<file path="config.mk">
export PLATFORM = ihp-sg13g2
export DESIGN_NAME = bubble_timing_gen
export DESIGN_NICKNAME = d
export VERILOG_FILES = /design/src/rtl/bubble_timing_gen.sv
export SDC_FILE = /design/constraint.sdc
export NUM_CORES = 1
export LEC_CHECK = 0
export ABC_AREA = 1
export BUFFER_PORTS_ARGS = -buffer_cell sg13g2_buf_4
export CAP_MARGIN = 15
export CORE_MARGIN = 25
export CORE_UTILIZATION = 50
export CTS_BUF_LIST = sg13g2_buf_16
export CTS_CLUSTER_DIAMETER = 60
export CTS_CLUSTER_SIZE = 4
export DETAILED_ROUTE_END_ITERATION = 16
export MAX_ROUTING_LAYER = Metal4
export PLACE_DENSITY = 0.86
export SYNTH_ARGS = -nofsm -noshare
export SYNTH_HDL_FRONTEND = slang
export SYNTH_SLANG_ARGS = --single-unit
</file>
<file path="constraint.sdc">
create_clock -name MCLK -period 1.65 [get_ports MCLK]
set_input_delay 0.33 -clock MCLK [delete_from_list [all_inputs] [get_ports MCLK]]
set_output_delay 0.33 -clock MCLK [all_outputs]
set_load 0.005 [all_outputs]
</file>
<file path="src/rtl/bubble_timing_gen.sv">
`default_nettype none
// +----------------------------------------------------------------------------+
// | Module      : bubble_timing_gen                                            |
// | Description : Timing generator for a magnetic-bubble memory controller.    |
// |               Divides MCLK into CLKOUT, synchronises the bubble control    |
// |               strobes, runs the access state machine, the rotating-field   |
// |               phase counter, the absolute loop position and the            |
// |               invalid/valid quarter-tick counters of a transfer.           |
// |                                                                            |
// | Ports       : MCLK        in   system clock, all state on rising edge      |
// |               RST         in   asynchronous active-high reset              |
// |               nINCTRL     in   low = control strobes valid, high = all 1   |
// |               nBSS        in   bubble start/stop strobe, active low        |
// |               nBSEN       in   bubble shift enable, active low             |
// |               nREPEN      in   replicate enable, active low                |
// |               nBOOTEN     in   boot-loop enable, active low                |
// |               CLKOUT      out  MCLK / (2*MCLK_DIV), free running           |
// |               ACCTYPE     out  access state code (bit2 rotate, bit1 xfer)  |
// |               ABSPOS      out  absolute minor-loop position                |
// |               BOUTBITNUM  out  current output bit number                   |
// |               BOUTTICKS   out  quarter-cycle index within current bit      |
// |               BOUTVALID   out  BOUTBITNUM/BOUTTICKS are meaningful         |
// |               XFERDONE    out  one-MCLK pulse on the last quarter tick     |
// |               nMACT       out  low while the magnetic field rotates        |
// |                                                                            |
// | Config      : BUBBLE_INPUT_SYNC_EN defined   -> 4-stage input synchroniser |
// |               BUBBLE_INPUT_SYNC_EN undefined -> 1-stage input register     |
// |                                                                            |
// | Revision    : 1.0  initial release                                         |
// +----------------------------------------------------------------------------+
module bubble_timing_gen #(
  parameter int MCLK_DIV       = 6,
  parameter int CYCLE_CLKS     = 480,
  parameter int LOOP_LEN       = 2053,
  parameter int INIT_POS       = LOOP_LEN - 2,
  parameter int INVALID_CYCLES = 98,
  parameter int BOOT_BITS      = 4106,
  parameter int PAGE_BITS      = 584,
  localparam int POS_W         = $clog2(LOOP_LEN),
  localparam int BIT_W         = $clog2((BOOT_BITS > PAGE_BITS) ? BOOT_BITS : PAGE_BITS)
) (
  input  logic             MCLK,
  input  logic             RST,
  input  logic             nINCTRL,
  input  logic             nBSS,
  input  logic             nBSEN,
  input  logic             nREPEN,
  input  logic             nBOOTEN,
  output logic             CLKOUT,
  output logic [2:0]       ACCTYPE,
  output logic [POS_W-1:0] ABSPOS,
  output logic [BIT_W-1:0] BOUTBITNUM,
  output logic [1:0]       BOUTTICKS,
  output logic             BOUTVALID,
  output logic             XFERDONE,
  output logic             nMACT
);

  // --------------------------------------------------------------------------
  // Constants
  // --------------------------------------------------------------------------
`ifdef BUBBLE_INPUT_SYNC_EN
  localparam int c_sync_depth = 4;
`else
  localparam int c_sync_depth = 1;
`endif

  localparam int c_div_w = (MCLK_DIV > 1) ? $clog2(MCLK_DIV) : 1;
  localparam logic [c_div_w-1:0] c_div_last = c_div_w'(MCLK_DIV - 1);

  localparam int c_ph_w = $clog2(CYCLE_CLKS);
  localparam logic [c_ph_w-1:0] c_ph_last = c_ph_w'(CYCLE_CLKS - 1);
  localparam logic [c_ph_w-1:0] c_ph_q1   = c_ph_w'(CYCLE_CLKS / 4);
  localparam logic [c_ph_w-1:0] c_ph_q2   = c_ph_w'(CYCLE_CLKS / 2);
  localparam logic [c_ph_w-1:0] c_ph_q3   = c_ph_w'((3 * CYCLE_CLKS) / 4);

  localparam logic [POS_W-1:0] c_pos_last = POS_W'(LOOP_LEN - 1);
  localparam logic [POS_W-1:0] c_pos_init = POS_W'(INIT_POS);

  localparam int c_inv_w = (INVALID_CYCLES > 0) ? $clog2(4 * INVALID_CYCLES + 1) : 1;
  localparam logic [c_inv_w-1:0] c_inv_max = c_inv_w'(4 * INVALID_CYCLES);

  // Valid-quarter count = {bit number, quarter index}
  localparam int c_val_w = BIT_W + 2;
  localparam logic [c_val_w-1:0] c_boot_last = c_val_w'(4 * BOOT_BITS - 1);
  localparam logic [c_val_w-1:0] c_boot_pen  = c_val_w'(4 * BOOT_BITS - 2);
  localparam logic [c_val_w-1:0] c_page_last = c_val_w'(4 * PAGE_BITS - 1);
  localparam logic [c_val_w-1:0] c_page_pen  = c_val_w'(4 * PAGE_BITS - 2);

  typedef enum logic [2:0] {
    ST_RST  = 3'b000,
    ST_STBY = 3'b001,
    ST_IDLE = 3'b100,
    ST_BOOT = 3'b110,
    ST_USER = 3'b111
  } state_t;

  // --------------------------------------------------------------------------
  // Input synchroniser. nINCTRL high forces every strobe inactive before the
  // first stage, so a masked input can never reach the state machine.
  // --------------------------------------------------------------------------
  logic [3:0]                    w_ctrl_raw;
  logic [c_sync_depth-1:0][3:0]  r_sync;
  logic                          w_bss;
  logic                          w_bsen;
  logic                          w_repen;
  logic                          w_booten;

  assign w_ctrl_raw = {nBSS, nBSEN, nREPEN, nBOOTEN} | {4{nINCTRL}};

  always_ff @(posedge MCLK or posedge RST) begin
    if (RST) begin
      r_sync <= '1;
    end else begin
      r_sync[0] <= w_ctrl_raw;
      for (int i = 1; i < c_sync_depth; i++) begin
        r_sync[i] <= r_sync[i-1];
      end
    end
  end

  assign w_bss    = r_sync[c_sync_depth-1][3];
  assign w_bsen   = r_sync[c_sync_depth-1][2];
  assign w_repen  = r_sync[c_sync_depth-1][1];
  assign w_booten = r_sync[c_sync_depth-1][0];

  // --------------------------------------------------------------------------
  // Clock divider
  // --------------------------------------------------------------------------
  logic [c_div_w-1:0] r_div;
  logic               r_clkout;

  always_ff @(posedge MCLK or posedge RST) begin
    if (RST) begin
      r_div    <= '0;
      r_clkout <= 1'b1;
    end else if (r_div == c_div_last) begin
      r_div    <= '0;
      r_clkout <= ~r_clkout;
    end else begin
      r_div    <= r_div + c_div_w'(1);
    end
  end

  // --------------------------------------------------------------------------
  // Access state machine
  // --------------------------------------------------------------------------
  state_t r_state;
  state_t w_state_nxt;

  always_ff @(posedge MCLK or posedge RST) begin
    if (RST) begin
      r_state <= ST_RST;
    end else begin
      r_state <= w_state_nxt;
    end
  end

  always_comb begin
    w_state_nxt = r_state;
    case (r_state)
      ST_RST: begin
        if (!w_bss) w_state_nxt = ST_STBY;
      end
      // Standby ignores the abort combination and waits for shift enable.
      ST_STBY: begin
        if (w_bss && !w_bsen) w_state_nxt = w_booten ? ST_IDLE : ST_BOOT;
      end
      ST_IDLE: begin
        if (w_bss && w_bsen)  w_state_nxt = ST_RST;
        else if (!w_repen)    w_state_nxt = ST_USER;
      end
      ST_BOOT, ST_USER: begin
        if (w_bss && w_bsen)  w_state_nxt = ST_RST;
      end
      default: w_state_nxt = ST_RST;
    endcase
  end

  // --------------------------------------------------------------------------
  // Rotating-field phase and absolute position. Once started, the phase
  // counter always finishes its cycle so the field stops at a known angle.
  // --------------------------------------------------------------------------
  logic [c_ph_w-1:0] r_phase;
  logic [POS_W-1:0]  r_abspos;
  logic              w_ph_adv;
  logic              w_tick;

  assign w_ph_adv = r_state[2] | (r_phase != '0);
  assign w_tick   = w_ph_adv & ((r_phase == '0) || (r_phase == c_ph_q1) ||
                                (r_phase == c_ph_q2) || (r_phase == c_ph_q3));

  always_ff @(posedge MCLK or posedge RST) begin
    if (RST) begin
      r_phase  <= '0;
      r_abspos <= c_pos_init;
    end else if (w_ph_adv) begin
      if (r_phase == c_ph_last) begin
        r_phase  <= '0;
        r_abspos <= (r_abspos == c_pos_last) ? '0 : r_abspos + POS_W'(1);
      end else begin
        r_phase  <= r_phase + c_ph_w'(1);
      end
    end
  end

  // --------------------------------------------------------------------------
  // Transfer quarter-tick counters. The first tick after the invalid window
  // only raises BOUTVALID so that bit 0 / quarter 0 is presented; later ticks
  // advance the valid count until the last quarter of the last bit.
  // --------------------------------------------------------------------------
  logic [c_inv_w-1:0] r_inv;
  logic [c_val_w-1:0] r_val;
  logic               r_valid;
  logic               r_xferdone;
  logic [c_val_w-1:0] w_val_last;
  logic [c_val_w-1:0] w_val_pen;

  assign w_val_last = (r_state == ST_USER) ? c_page_last : c_boot_last;
  assign w_val_pen  = (r_state == ST_USER) ? c_page_pen  : c_boot_pen;

  always_ff @(posedge MCLK or posedge RST) begin
    if (RST) begin
      r_inv      <= '0;
      r_val      <= '0;
      r_valid    <= 1'b0;
      r_xferdone <= 1'b0;
    end else begin
      r_xferdone <= 1'b0;
      if (!r_state[1]) begin
        r_inv   <= '0;
        r_val   <= '0;
        r_valid <= 1'b0;
      end else if (w_tick) begin
        if (r_inv < c_inv_max) begin
          r_inv <= r_inv + c_inv_w'(1);
        end else if (!r_valid) begin
          r_valid <= 1'b1;
        end else if (r_val != w_val_last) begin
          r_val <= r_val + c_val_w'(1);
          if (r_val == w_val_pen) r_xferdone <= 1'b1;
        end
      end
    end
  end

  // --------------------------------------------------------------------------
  // Outputs
  // --------------------------------------------------------------------------
  assign CLKOUT     = r_clkout;
  assign ACCTYPE    = r_state;
  assign ABSPOS     = r_abspos;
  assign BOUTBITNUM = r_val[c_val_w-1:2];
  assign BOUTTICKS  = r_val[1:0];
  assign BOUTVALID  = r_valid;
  assign XFERDONE   = r_xferdone;
  assign nMACT      = ~w_ph_adv;

endmodule
`default_nettype wire
</file>
---- Yosys cells after proc, flatten, opt, wreduce, memory -nomap -nowiden ----
Cells that the tools add are included.
operators by class
  add/sub/neg operators ................... 5
  $lt $le $gt $ge ......................... 1
  equal/unequal tests ..................... 21
  reductions and logical operators ........ 15
  bitwise logic cells ..................... 5
  multiplexer cells ....................... 29
operator list
  cell                                                   count
  two-way mux 15 bit                                     7
  two-way mux 9 bit                                      4
  adder 9 x 1 -> 9 bit, second input constant            2
  == test 9 bit, second input constant                   2
  two-way mux 3 bit                                      6
  adder 15 x 1 -> 15 bit, second input constant          1
  == test 15 bit                                         1
  inequality test 15 bit                                 1
  adder 12 x 1 -> 12 bit, second input constant          1
  == test 12 bit, second input constant                  1
  == test 3 bit, second input constant                   4
  two-way mux 12 bit                                     1
  one-hot mux 3 bit (4 select lines)                     1
  == test 9 x 7 -> 1 bit, second input constant          1
  == test 9 x 8 -> 1 bit, second input constant          1
  logical NOT 9 bit                                      1
  less-than comparator 9 bit, second input constant      1
  two-way mux 1 bit                                      9
  nonzero test 9 bit                                     1
  inequality test 2 x 1 -> 1 bit, second input constant  4
  inequality test 2 bit, second input constant           4
  AND reduction 4 bit                                    2
  AND reduction 2 bit                                    3
  OR 4 bit                                               1
  12 further kinds                                       16
storage, ports and cells
  flip-flop bits (word level) ............. 58
  logic and storage cells ................. 86
  input bits .............................. 7
  output and inout bits ................... 34

---- Logic depth before layout (Yosys ltp) ----
Gate-level depths: netlist of the first run.
  depth in word-level cells ............... 9
  depth in mapped cells ................... 13
  gate-level depth less buffers ........... 13

---- Least setup slack after synthesis of the first run ----
OpenSTA, ideal clock, no wires.
  path type ............................... reg-to-reg
  start point ............................. reg r_val[0]
  end point ............................... reg r_val[11]
  data arrival time ....................... 1.116 ns
  stages on the path, launching flop included .. 14
  setup slack ............................. 0.414 ns
  clock period less this slack ............ 1.236 ns
  library setup time ...................... 0.120 ns
  buffers on the path ..................... 0
  required time ........................... 1.530 ns
  cell sequence ........................... dfrbpq_1 -> nand2_1 -> inv_2 -> nand2_2 -> nor2_2 -> nand2_2 -> nor2_1 -> nand2_2 -> nor2_2 -> nand2_2 -> nor2_1 -> and3_1 -> nor2_1 -> nor2_1
on the way
  word-level cells in the longest chain between the ends .. 6
  elaborated cells between the ends (all ways) .. 9
  classes of those cells .................. add/sub: 1; eq/ne: 2; mux: 5; reduce/logical: 1
RTL lines
  what                    line  RTL
  start, declared         213   logic [c_val_w-1:0] r_val;
  start signal, assigned  240   r_val <= r_val + c_val_w'(1);
  adder 15 x 1 -> 15 bit  240
  two-way mux 15 bit      239   end else if (r_val != w_val_last) begin
  two-way mux 15 bit      237   end else if (!r_valid) begin
  two-way mux 15 bit      235   if (r_inv < c_inv_max) begin
  two-way mux 15 bit      234   end else if (w_tick) begin
  two-way mux 15 bit      230   if (!r_state[1]) begin
Parallel ways exist; a longest one is shown, timed or not. The select of a mux whose other input is x is not followed.
A chain may end at the register's enable or synchronous reset.

---- Worst setup path after layout of the first run ----
  start point ............................. reg r_phase[6]
  end point ............................... reg r_val[5]
on the way
  word-level cells in the longest chain between the ends .. 7
  elaborated cells between the ends (all ways) .. 12
  classes of those cells .................. eq/ne: 4; bitwise: 2; reduce/logical: 6
RTL lines
  what                                                         line  RTL
  start, declared                                              184   logic [c_ph_w-1:0] r_phase;
  start signal, assigned                                       202   r_phase <= r_phase + c_ph_w'(1);
  == test 9 x 7 -> 1 bit or logical NOT 9 bit (tied branches)  190   assign w_tick = w_ph_adv & ((r_phase == '0) || (r_phase == c_ph_q1) ||
  logical OR 1 bit (2 in series)                               190
  logical OR 1 bit                                             191   (r_phase == c_ph_q2) || (r_phase == c_ph_q3));
  AND 1 bit *                                                  190
  inequality test 2 x 1 -> 1 bit (no line) *                   -
  AND reduction 4 bit (no line) *                              -
Every way passes the cells marked *; elsewhere a longest branch is shown, timed or not.

==> impl_metrics.py, run 1 <==
metrics = {
    "outcome": {
        "outcome": "finished with violations",
        "violations": "fanout limit",
    },
    "power": {
        "p_comb_frac": 0.120,
        "clkPwrFrac": 0.424,
        "finalPower_mw": 4.75,
        "swShare": 0.202,
        "p_int_mw": 3.79,
        "seq_power_share": 0.456,
        "p_per_area_mw_per_mm2": 685,
        "net-switching-power_mw": 0.960,
        "leakagePower_nw": 283,
        "vdd_drop_max_mv": 8.99,
    },
    "clock_tree": {
        "postCtsSetupBuffers": 0,
        "clkLatencyLatePin_ps": 210,
        "clk_pin_slew_ps": 20,
        "htree_levels": 4,
        "clkSinkCount": 58,
        "holdBufCountCts": 0,
        "cts_buffers": 17,
        "cts_tree": "built",
        "cts.path.max_buffers": 2,
        "clock-root-buffer": "buf_16",
        "cts.repair.resized": 0,
    },
    "cells_and_area": {
        "syn2layout_area_growth_pct": 27.0,
        "drive_gt1_frac": 0.200,
        "diodes": 0,
        "fin_nets": 448,
    },
    "drt": {
        "wl_per_cell_um": 21.7,
        "firstDrtPassIters": 4,
        "viasPerCell": 5.93,
        "ant_nets": 0,
        "finalWirelength_mm": 9.66,
        "drtIter0Drc": 165,
        "vias": 2637,
        "route.detailed.drc": 0,
    },
    "synth": {
        "synth_cell_types": 27,
        "yosysSeqAreaShare": 0.520,
        "syn_avg_cell_area_um2": 14.9,
        "synth-warning-count": 1,
        "yosys_register_bits": 58,
        "synth_fp_nets": 373,
        "syn_inst": 366,
        "netlist_area_mm2": 0.00546,
    },
    "global_route": {
        "grt_usage": 0.0822,
        "grt_antenna_before_repair": 0,
        "grt-ovfl-total": 0,
        "grt_pass1_wl_mm": 16.0,
        "grt_pass1_vias": 2671,
        "grt_max_degree": 17,
    },
    "worst_setup_path": {
        "cp_slowest_stage_delay_ps": 280,
        "path_buf_inv": 2,
        "crit_family": "simple AND/OR/NAND/NOR gates",
        "cp.depth": 11,
        "cp_common_cell": "nand2_1",
        "cp_max_fo": 6,
        "worst-setup-path-type": "reg2reg",
        "worst_setup_path_start_kind": "flip-flop",
        "path_cells": "nand2_1 > inv_1 > nand2_1 > nor2_1 > nand2_1 > nand2_2 > nand3_1 > o21ai_1 > buf_1 > nand3_1 > o21ai_1",
        "arrival_ps": 1570,
        "slowest_stage": "o21ai_1",
        "endpoint_kind": "flip-flop",
        "worstPathRequired_ps": 1730,
        "reg2reg_depth": 11,
    },
    "timing": {
        "fanout_violations": 1,
        "fin_crit_sh": 0.904,
        "clock.fmax_ghz": 0.670,
        "max_slew.worst_pin.slew_ps": 261,
        "setup_violations": 0,
        "hold_violations": 0,
        "slew_headroom": 0.896,
        "final.setup_skew_ps": 4.64,
        "setup_tns_ps": 0,
        "rsz0062_at_grt": "no",
        "min_period_ps": 1490,
        "maxSlewViolCount": 0,
    },
    "run": {
        "cap_violations": 0,
    },
    "worst_hold_path": {
        "worstHoldPathCells": 2,
        "hp-class": "in2reg",
    },
    "floorplanning": {
        "num_tap_cells": 0,
        "num_io_pins": 41,
        "die_y_um": 154,
        "core_area_mm2": 0.0106,
        "start_util": 0.516,
        "dieArea_mm2": 0.0239,
        "die_w_um": 154,
        "rows": 27,
    },
    "place": {
        "port_buffers": 40,
        "gp_congestion": 0.649,
        "detailed_place_hpwl_mm": 7.49,
    },
}
[kinds of logic (layout without fill, tap and decap cells)]
| group | after synthesis | after routing | synth area share |
|---|---|---|---|
| simple gates | 166 | 166 | 0.267 |
| buf+inv | 70 | 149 | 0.0808 |
| compound gates | 61 | 61 | 0.102 |
| flops | 58 | 58 | 0.520 |
| xor+xnor | 11 | 11 | 0.0292 |
[state kept, by name (all words and copies together), names as in the netlist]
name       flops
ABSPOS        12
r_phase        9
r_val         15
r_div          3
BOUTVALID      1
r_sync         4
ACCTYPE        3
CLKOUT         1
r_inv          9
XFERDONE       1
[power by group through the flow]
stage	clock, mW	sequential (mW)	combinational (mW)
3_5_place_dp	0	2.18	0.559
2_1_floorplan	0	2.17	0.418
3_3_place_gp	0	2.17	0.546
6_report	2.02	2.16	0.570
4_1_cts	2.04	2.16	0.570
5_1_grt	2.10	2.18	0.635
[cell type report]
cell class                 instances  area (um2)
multi-input combinational        238        2180
inverter                          65         372
sequential                        58        2840
timing repair buffer              61         737
clock buffer                      17         771
clock inverter                     6        32.7
fill                             507        3650
[per-stage QoR]
step / hold WS, ps / cells / utilization / worst slack, ps / cell area [um2]
floorplan: 262 / 366 / - / 95.1 / 5460
global placement: 276 / 422 / 0.579 / 254 / 6130
detailed placement: 291 / 422 / 0.579 / 205 / 6130
CTS: 231 / 445 / 0.655 / 169 / 6930
global route: 231 / 445 / 0.655 / 30.9 / 6930
finish: 245 / 445 / 0.655 / 158 / 6930
[placed cells by master (no fill, tap or decap)]
master	count
nor4_1	4
nor3_2	3
inv_4	1
nand3b_1	5
dfrbpq_1	58
xnor2_1	11
nand2_1	43
nor4_2	1
nor3_1	10
nand3_1	20
inv_2	7
nand4_1	8
buf_16	17
a21o_1	1
nor2_1	45
a21oi_1	28
nor2b_2	1
nand2_2	10
and2_1	3
nand2b_1	1
buf_2	2
nor2b_1	4
nor2_2	7
inv_1	63
buf_1	19
o21ai_1	31
buf_4	40
a22oi_1	1
and3_1	1
[synth_stat cells (all sizes together)]
cell,count,share of area
o21ai,31,0.052
a21oi,28,0.047
a21o,1,0.0023
buf,5,0.013
and3,1,0.0023
xnor2,11,0.029
nand3b,5,0.012
nor2,52,0.074
and2,3,0.0050
inv,65,0.068
nand2,53,0.077
nor3,13,0.026
nand2b,1,0.0017
dfrbpq,58,0.52
nand3,20,0.033
a22oi,1,0.0020
nor4,5,0.012
nand4,8,0.016
nor2b,5,0.0090
[metal layers]
layer / GRT usage / part of all wire / up-vias / wire length, um
Metal4: 0.00191 / 0.050 / 0 / 480
Metal5: - / 0 / - / 0
Metal3: 0.0907 / 0.44 / 90 / 4260
Metal2: 0.151 / 0.51 / 1151 / 4920
Metal1: - / - / 1396 / -
[worst paths after layout]
kind	startpoint	slack, ps	endpoint
worst min register to register	ABSPOS[8]	300	ABSPOS[8]
worst max register to register	r_phase[6]	160	r_val[5]
min in group asynchronous	RST	430	r_sync[0]
worst min-delay path	nREPEN	240	r_sync[1]
max in group asynchronous	RST	760	r_val[1]
worst max-delay path	r_phase[6]	160	r_val[5]
(Power assumes the default switching activity.)
==> inputs of run 2 (changes only) <==
Settings changed: PLACE_DENSITY 0.86 to 0.83.
Clock period 1.65 ns to 1.8 ns, I/O delays scaled along.
==> impl_metrics.py, run 2 (synthesized netlist as in run 1, its figures left out) <==
metrics = {
    "timing": {
        "hold_violations": 0,
        "final.setup_skew_ps": 14.1,
        "min_period_ps": 1520,
        "clock.fmax_ghz": 0.656,
        "fanout_violations": 1,
        "setup_violations": 0,
        "setup_tns_ps": 0,
        "maxSlewViolCount": 0,
        "fin_crit_sh": 0.846,
        "slew_headroom": 0.875,
        "rsz0062_at_grt": "no",
        "max_slew.worst_pin.slew_ps": 312,
    },
    "power": {
        "vdd_drop_max_mv": 4.57,
        "p_int_mw": 3.46,
        "clkPwrFrac": 0.428,
        "leakagePower_nw": 277,
        "net-switching-power_mw": 0.866,
        "seq_power_share": 0.460,
        "swShare": 0.200,
        "finalPower_mw": 4.33,
        "p_per_area_mw_per_mm2": 628,
        "p_comb_frac": 0.112,
    },
    "cells_and_area": {
        "num-fill-cells": 536,
        "top_register": "r_val",
        "final_cell_mix": "63 x inv_1, 58 x dfrbpq_1, 45 x nor2_1, 43 x nand2_1, 40 x buf_4",
        "final_common_cell": "inv_1",
        "drive_gt1_frac": 0.205,
        "fin_nets": 443,
        "syn2layout_area_growth_pct": 26.3,
        "largest_reg_flops": 15,
        "diodes": 0,
        "fin_cells": 440,
        "stdcell_area_mm2": 0.00690,
    },
    "floorplanning": {
        "core_area_mm2": 0.0106,
        "start_util": 0.516,
        "rows": 27,
        "num_tap_cells": 0,
        "die_w_um": 154,
        "dieArea_mm2": 0.0239,
        "num_io_pins": 41,
        "die_y_um": 154,
    },
    "drt": {
        "route.detailed.drc": 0,
        "viasPerCell": 5.84,
        "firstDrtPassIters": 4,
        "drtIter0Drc": 176,
        "vias": 2570,
        "ant_nets": 0,
        "finalWirelength_mm": 9.60,
        "wl_per_cell_um": 21.8,
    },
    "global_route": {
        "grt_pass1_vias": 2621,
        "grt-ovfl-total": 0,
        "grt_use_metal3": 0.0906,
        "grt_max_degree": 17,
        "grt-busiest-layer": "Metal2",
        "grtUsagemetal2": 0.156,
        "grt_antenna_before_repair": 0,
        "grt_pass1_wl_mm": 16.2,
        "grt_usage": 0.0830,
        "grtUsagemetal4": 0,
    },
    "outcome": {
        "violations": "fanout limit",
        "outcome": "finished with violations",
    },
    "worst_setup_path": {
        "cp_max_fo": 8,
        "worst_setup_path_start_kind": "flip-flop",
        "worstPathRequired_ps": 1890,
        "worst-setup-path-type": "reg2reg",
        "endpoint_kind": "flip-flop",
        "arrival_ps": 1610,
        "r2r_slack_ps": 280,
    },
    "place": {
        "gp_congestion": 0.630,
        "detailed_place_hpwl_mm": 7.46,
        "placement.cell_area_mm2": 0.00609,
        "port_buffers": 40,
        "placed_cells": 417,
    },
    "clock_tree": {
        "holdBufCountCts": 0,
        "clk_pin_slew_ps": 20,
        "clock-root-buffer": "buf_16",
        "postCtsSetupBuffers": 0,
        "cts.repair.resized": 0,
        "clkSinkCount": 58,
        "cts.path.max_buffers": 2,
        "clkLatencyLatePin_ps": 220,
        "cts_tree": "built",
        "htree_levels": 4,
        "cts_buffers": 17,
    },
    "worst_hold_path": {
        "hp-class": "in2reg",
    },
    "run": {
        "cap_violations": 0,
    },
}
[run 2: metal layers]
| layer | wire length [um] | part of all wire |
|---|---|---|
| Metal5 | 0 | 0 |
| Metal4 | 326 | 0.034 |
| Metal3 | 4220 | 0.44 |
| Metal2 | 5060 | 0.53 |
[run 2: per-stage QoR]
stage	hold WS (ps)	util	worst slack (ps)
final	277	0.652	277
after global routing	259	0.652	39.3
after CTS	259	0.652	251
after detailed placement	287	0.576	271
after global placement	278	0.576	366
after floorplan	262	-	215
[run 2: power groups by stage]
stage,Clock (mW),Sequential [mW],Combinational [mW]
6_report,1.85,1.99,0.486
5_1_grt,1.93,2.01,0.560
4_1_cts,1.87,1.99,0.491
3_5_place_dp,0,2.01,0.487
3_3_place_gp,0,2.00,0.467
2_1_floorplan,0,1.99,0.384
[run 2: worst paths after layout]
check,from,to,depth (start not counted)
max in group asynchronous,RST,r_val[3],4
setup / recovery,r_phase[6],r_val[4],11
min in group asynchronous,RST,r_sync[2],2
setup reg to reg,r_phase[6],r_val[4],11
hold reg to reg,r_phase[0],r_phase[0],1
hold / removal,nBOOTEN,r_sync[0],2
[run 2: cell type report]
| type | instances | area (um2) | share of cell area |
|---|---|---|---|
| clock inverter | 6 | 32.7 | 0.00474 |
| timing repair buffer | 56 | 702 | 0.102 |
| multi-input combinational | 238 | 2180 | 0.316 |
| clock buffer | 17 | 771 | 0.112 |
| sequential | 58 | 2840 | 0.412 |
| inverter | 65 | 372 | 0.0539 |
[run 2: worst max-delay path, stage by stage (launching register included)]
cell and delay (ps):
dfrbpq_1 210, nand2_1 70, inv_1 40, nand2_1 60, nor2_1 70, nand2_1 60, nand2_2 50, nand3_1 150
o21ai_1 320, buf_1 220, nand3_1 110, o21ai_1 50
==> inputs of run 3 (changes only) <==
Settings changed: PLACE_DENSITY 0.83 to 0.86.
Clock period 1.8 ns to 1.35 ns, I/O delays scaled along.
==> impl_metrics.py, run 3 (synthesized netlist as in run 1, its figures left out) <==
metrics = {
    "outcome": {
        "outcome": "finished with violations",
        "violations": "fanout limit",
    },
    "cells_and_area": {
        "diodes": 0,
        "largest_reg_flops": 15,
        "syn2layout_area_growth_pct": 33.7,
        "multi_input_area_mm2": 0.00224,
        "final_cell_mix": "59 x inv_1, 45 x buf_1, 42 x dfrbpq_1, 41 x buf_4, 38 x nor2_1",
        "drive_gt1_frac": 0.279,
        "ff_latch_area_mm2": 0.00287,
        "num-fill-cells": 482,
        "fin_nets": 480,
        "final_common_cell": "inv_1",
        "fin_cells": 477,
        "top_register": "r_val",
    },
    "worst_setup_path": {
        "arrival_ps": 1070,
        "endpoint_kind": "primary output",
        "crit_family": "simple AND/OR/NAND/NOR gates",
        "cp.depth": 5,
        "r2r_end": "r_val[14]",
        "cp_slowest_stage_delay_ps": 220,
        "worst-setup-path-type": "reg2out",
        "crit_start": "r_phase[8]",
        "reg2reg_depth": 12,
        "path_buf_inv": 2,
        "regToRegStartpoint": "r_phase[6]",
        "r2r_slack_ps": 50,
        "slowest_stage": "nand3_1",
        "worstPathRequired_ps": 1080,
        "worst_setup_path_start_kind": "flip-flop",
        "path_cells": "nor2_2 > nor2b_2 > nand3_1 > inv_1 > buf_8",
        "endpoint": "nMACT",
        "cp_max_fo": 4,
    },
    "floorplanning": {
        "core_area_mm2": 0.0106,
        "die_y_um": 154,
        "start_util": 0.516,
        "die_w_um": 154,
        "num_io_pins": 41,
        "num_tap_cells": 0,
        "rows": 27,
        "dieArea_mm2": 0.0239,
    },
    "drt": {
        "ant_nets": 0,
        "drtIter0Drc": 209,
        "vias": 2758,
        "viasPerCell": 5.78,
        "wl_metal3_mm": 4.47,
        "wl_metal4_um": 484,
        "route.detailed.drc": 0,
        "wl_per_cell_um": 22.0,
        "firstDrtPassIters": 4,
        "routed.top_layer": "Metal4",
        "metal2_length_mm": 5.57,
        "finalWirelength_mm": 10.5,
    },
    "timing": {
        "rsz0062_at_grt": "yes",
        "fin_crit_sh": 0.991,
        "slew_headroom": 0.896,
        "maxSlewViolCount": 0,
        "setup_violations": 0,
        "clock.fmax_ghz": 0.747,
        "holdWs_ps": 185,
        "hold_violations": 0,
        "fanout_violations": 1,
        "max_slew.worst_pin.slew_ps": 262,
        "min_period_ps": 1340,
        "final.setup_skew_ps": 11.0,
    },
    "global_route": {
        "grt_antenna_before_repair": 0,
        "grt_pass1_wl_mm": 16.6,
        "grt_max_degree": 17,
        "grt_usage": 0.0856,
        "grt_pass1_vias": 2724,
        "grt-ovfl-total": 0,
    },
    "clock_tree": {
        "cts.path.max_buffers": 2,
        "htree_levels": 4,
        "clock-root-buffer": "buf_16",
        "cts_buffers": 17,
        "clkSinkCount": 58,
        "cts_tree": "built",
        "clk_pin_slew_ps": 20,
        "clkLatencyLatePin_ps": 220,
    },
    "power": {
        "clkPwrFrac": 0.415,
        "p_int_mw": 4.72,
        "swShare": 0.207,
        "vdd_drop_max_mv": 7.94,
        "p_comb_frac": 0.136,
        "seq_power_share": 0.449,
        "leakagePower_nw": 266,
        "net-switching-power_mw": 1.23,
        "p_per_area_mw_per_mm2": 815,
    },
    "run": {
        "cap_violations": 0,
    },
    "place": {
        "port_buffers": 40,
        "placed_cells": 432,
        "detailed_place_hpwl_mm": 7.78,
        "gp_congestion": 0.644,
    },
    "worst_hold_path": {
        "hp-class": "in2reg",
        "worstHoldPathCells": 2,
    },
}
-- run 3: cell count changes in the layout (fill, tap and decap cells not counted), moves of 10 or more --
cell      change
dfrbpq_1     -16
dfrbpq_2     +16
nand2_2      +10
buf_1        +32
nand2_1      -10
-- run 3: through the flow --
step                      setup TNS, ps  instance area [um2]  worst slack, ps  total power, mW   util
after CTS                             0                 7020             26.4             5.87  0.664
after detailed placement              0                 6220             1.60             3.37  0.587
final                                 0                 7300             11.5             5.95  0.690
after global placement                0                 6220             98.2             3.34  0.587
after global routing               -321                 7300            -57.5             6.18  0.690
after floorplan                       0                 5460              114             3.16      -
-- run 3: repair_timing --
action | 4_1_cts | 5_1_grt
setup endpoints to repair | 1 | 18
gates resized for setup | 1 | 40
setup buffers | 0 | 22
pin swaps | 0 | 19
hold buffers | 0 | 0
-- run 3: routing by layer --
| metal | vias up | global-route usage |
|---|---|---|
| Metal5 | - | - |
| Metal4 | 0 | 0.00191 |
| Metal3 | 81 | 0.0935 |
| Metal2 | 1234 | 0.159 |
| Metal1 | 1443 | - |
-- run 3: layout make-up --
class	count	share of cell area
sequential	58	0.393
multi-input combinational	238	0.307
timing repair buffer	93	0.137
clock buffer	17	0.106
inverter	65	0.0524
clock inverter	6	0.00447
-- run 3: how the worst min path moves through the flow --
stage | from | endpoint | slack, ps
2_1_floorplan | r_div[0] | r_div[0] | 260
3_3_place_gp | r_div[0] | r_div[0] | 280
3_5_place_dp | r_div[0] | r_div[0] | 290
4_1_cts | nBSS | r_sync[3] | 170
5_1_grt | nBSS | r_sync[3] | 180
6_report | nBSS | r_sync[3] | 180
-- run 3: power groups by stage --
| stage | Combinational (mW) | Clock [mW] | Sequential (mW) |
|---|---|---|---|
| 2_1_floorplan | 0.512 | 0 | 2.65 |
| 3_3_place_gp | 0.682 | 0 | 2.66 |
| 3_5_place_dp | 0.710 | 0 | 2.66 |
| 4_1_cts | 0.726 | 2.50 | 2.64 |
| 5_1_grt | 0.899 | 2.59 | 2.69 |
| 6_report | 0.808 | 2.47 | 2.67 |
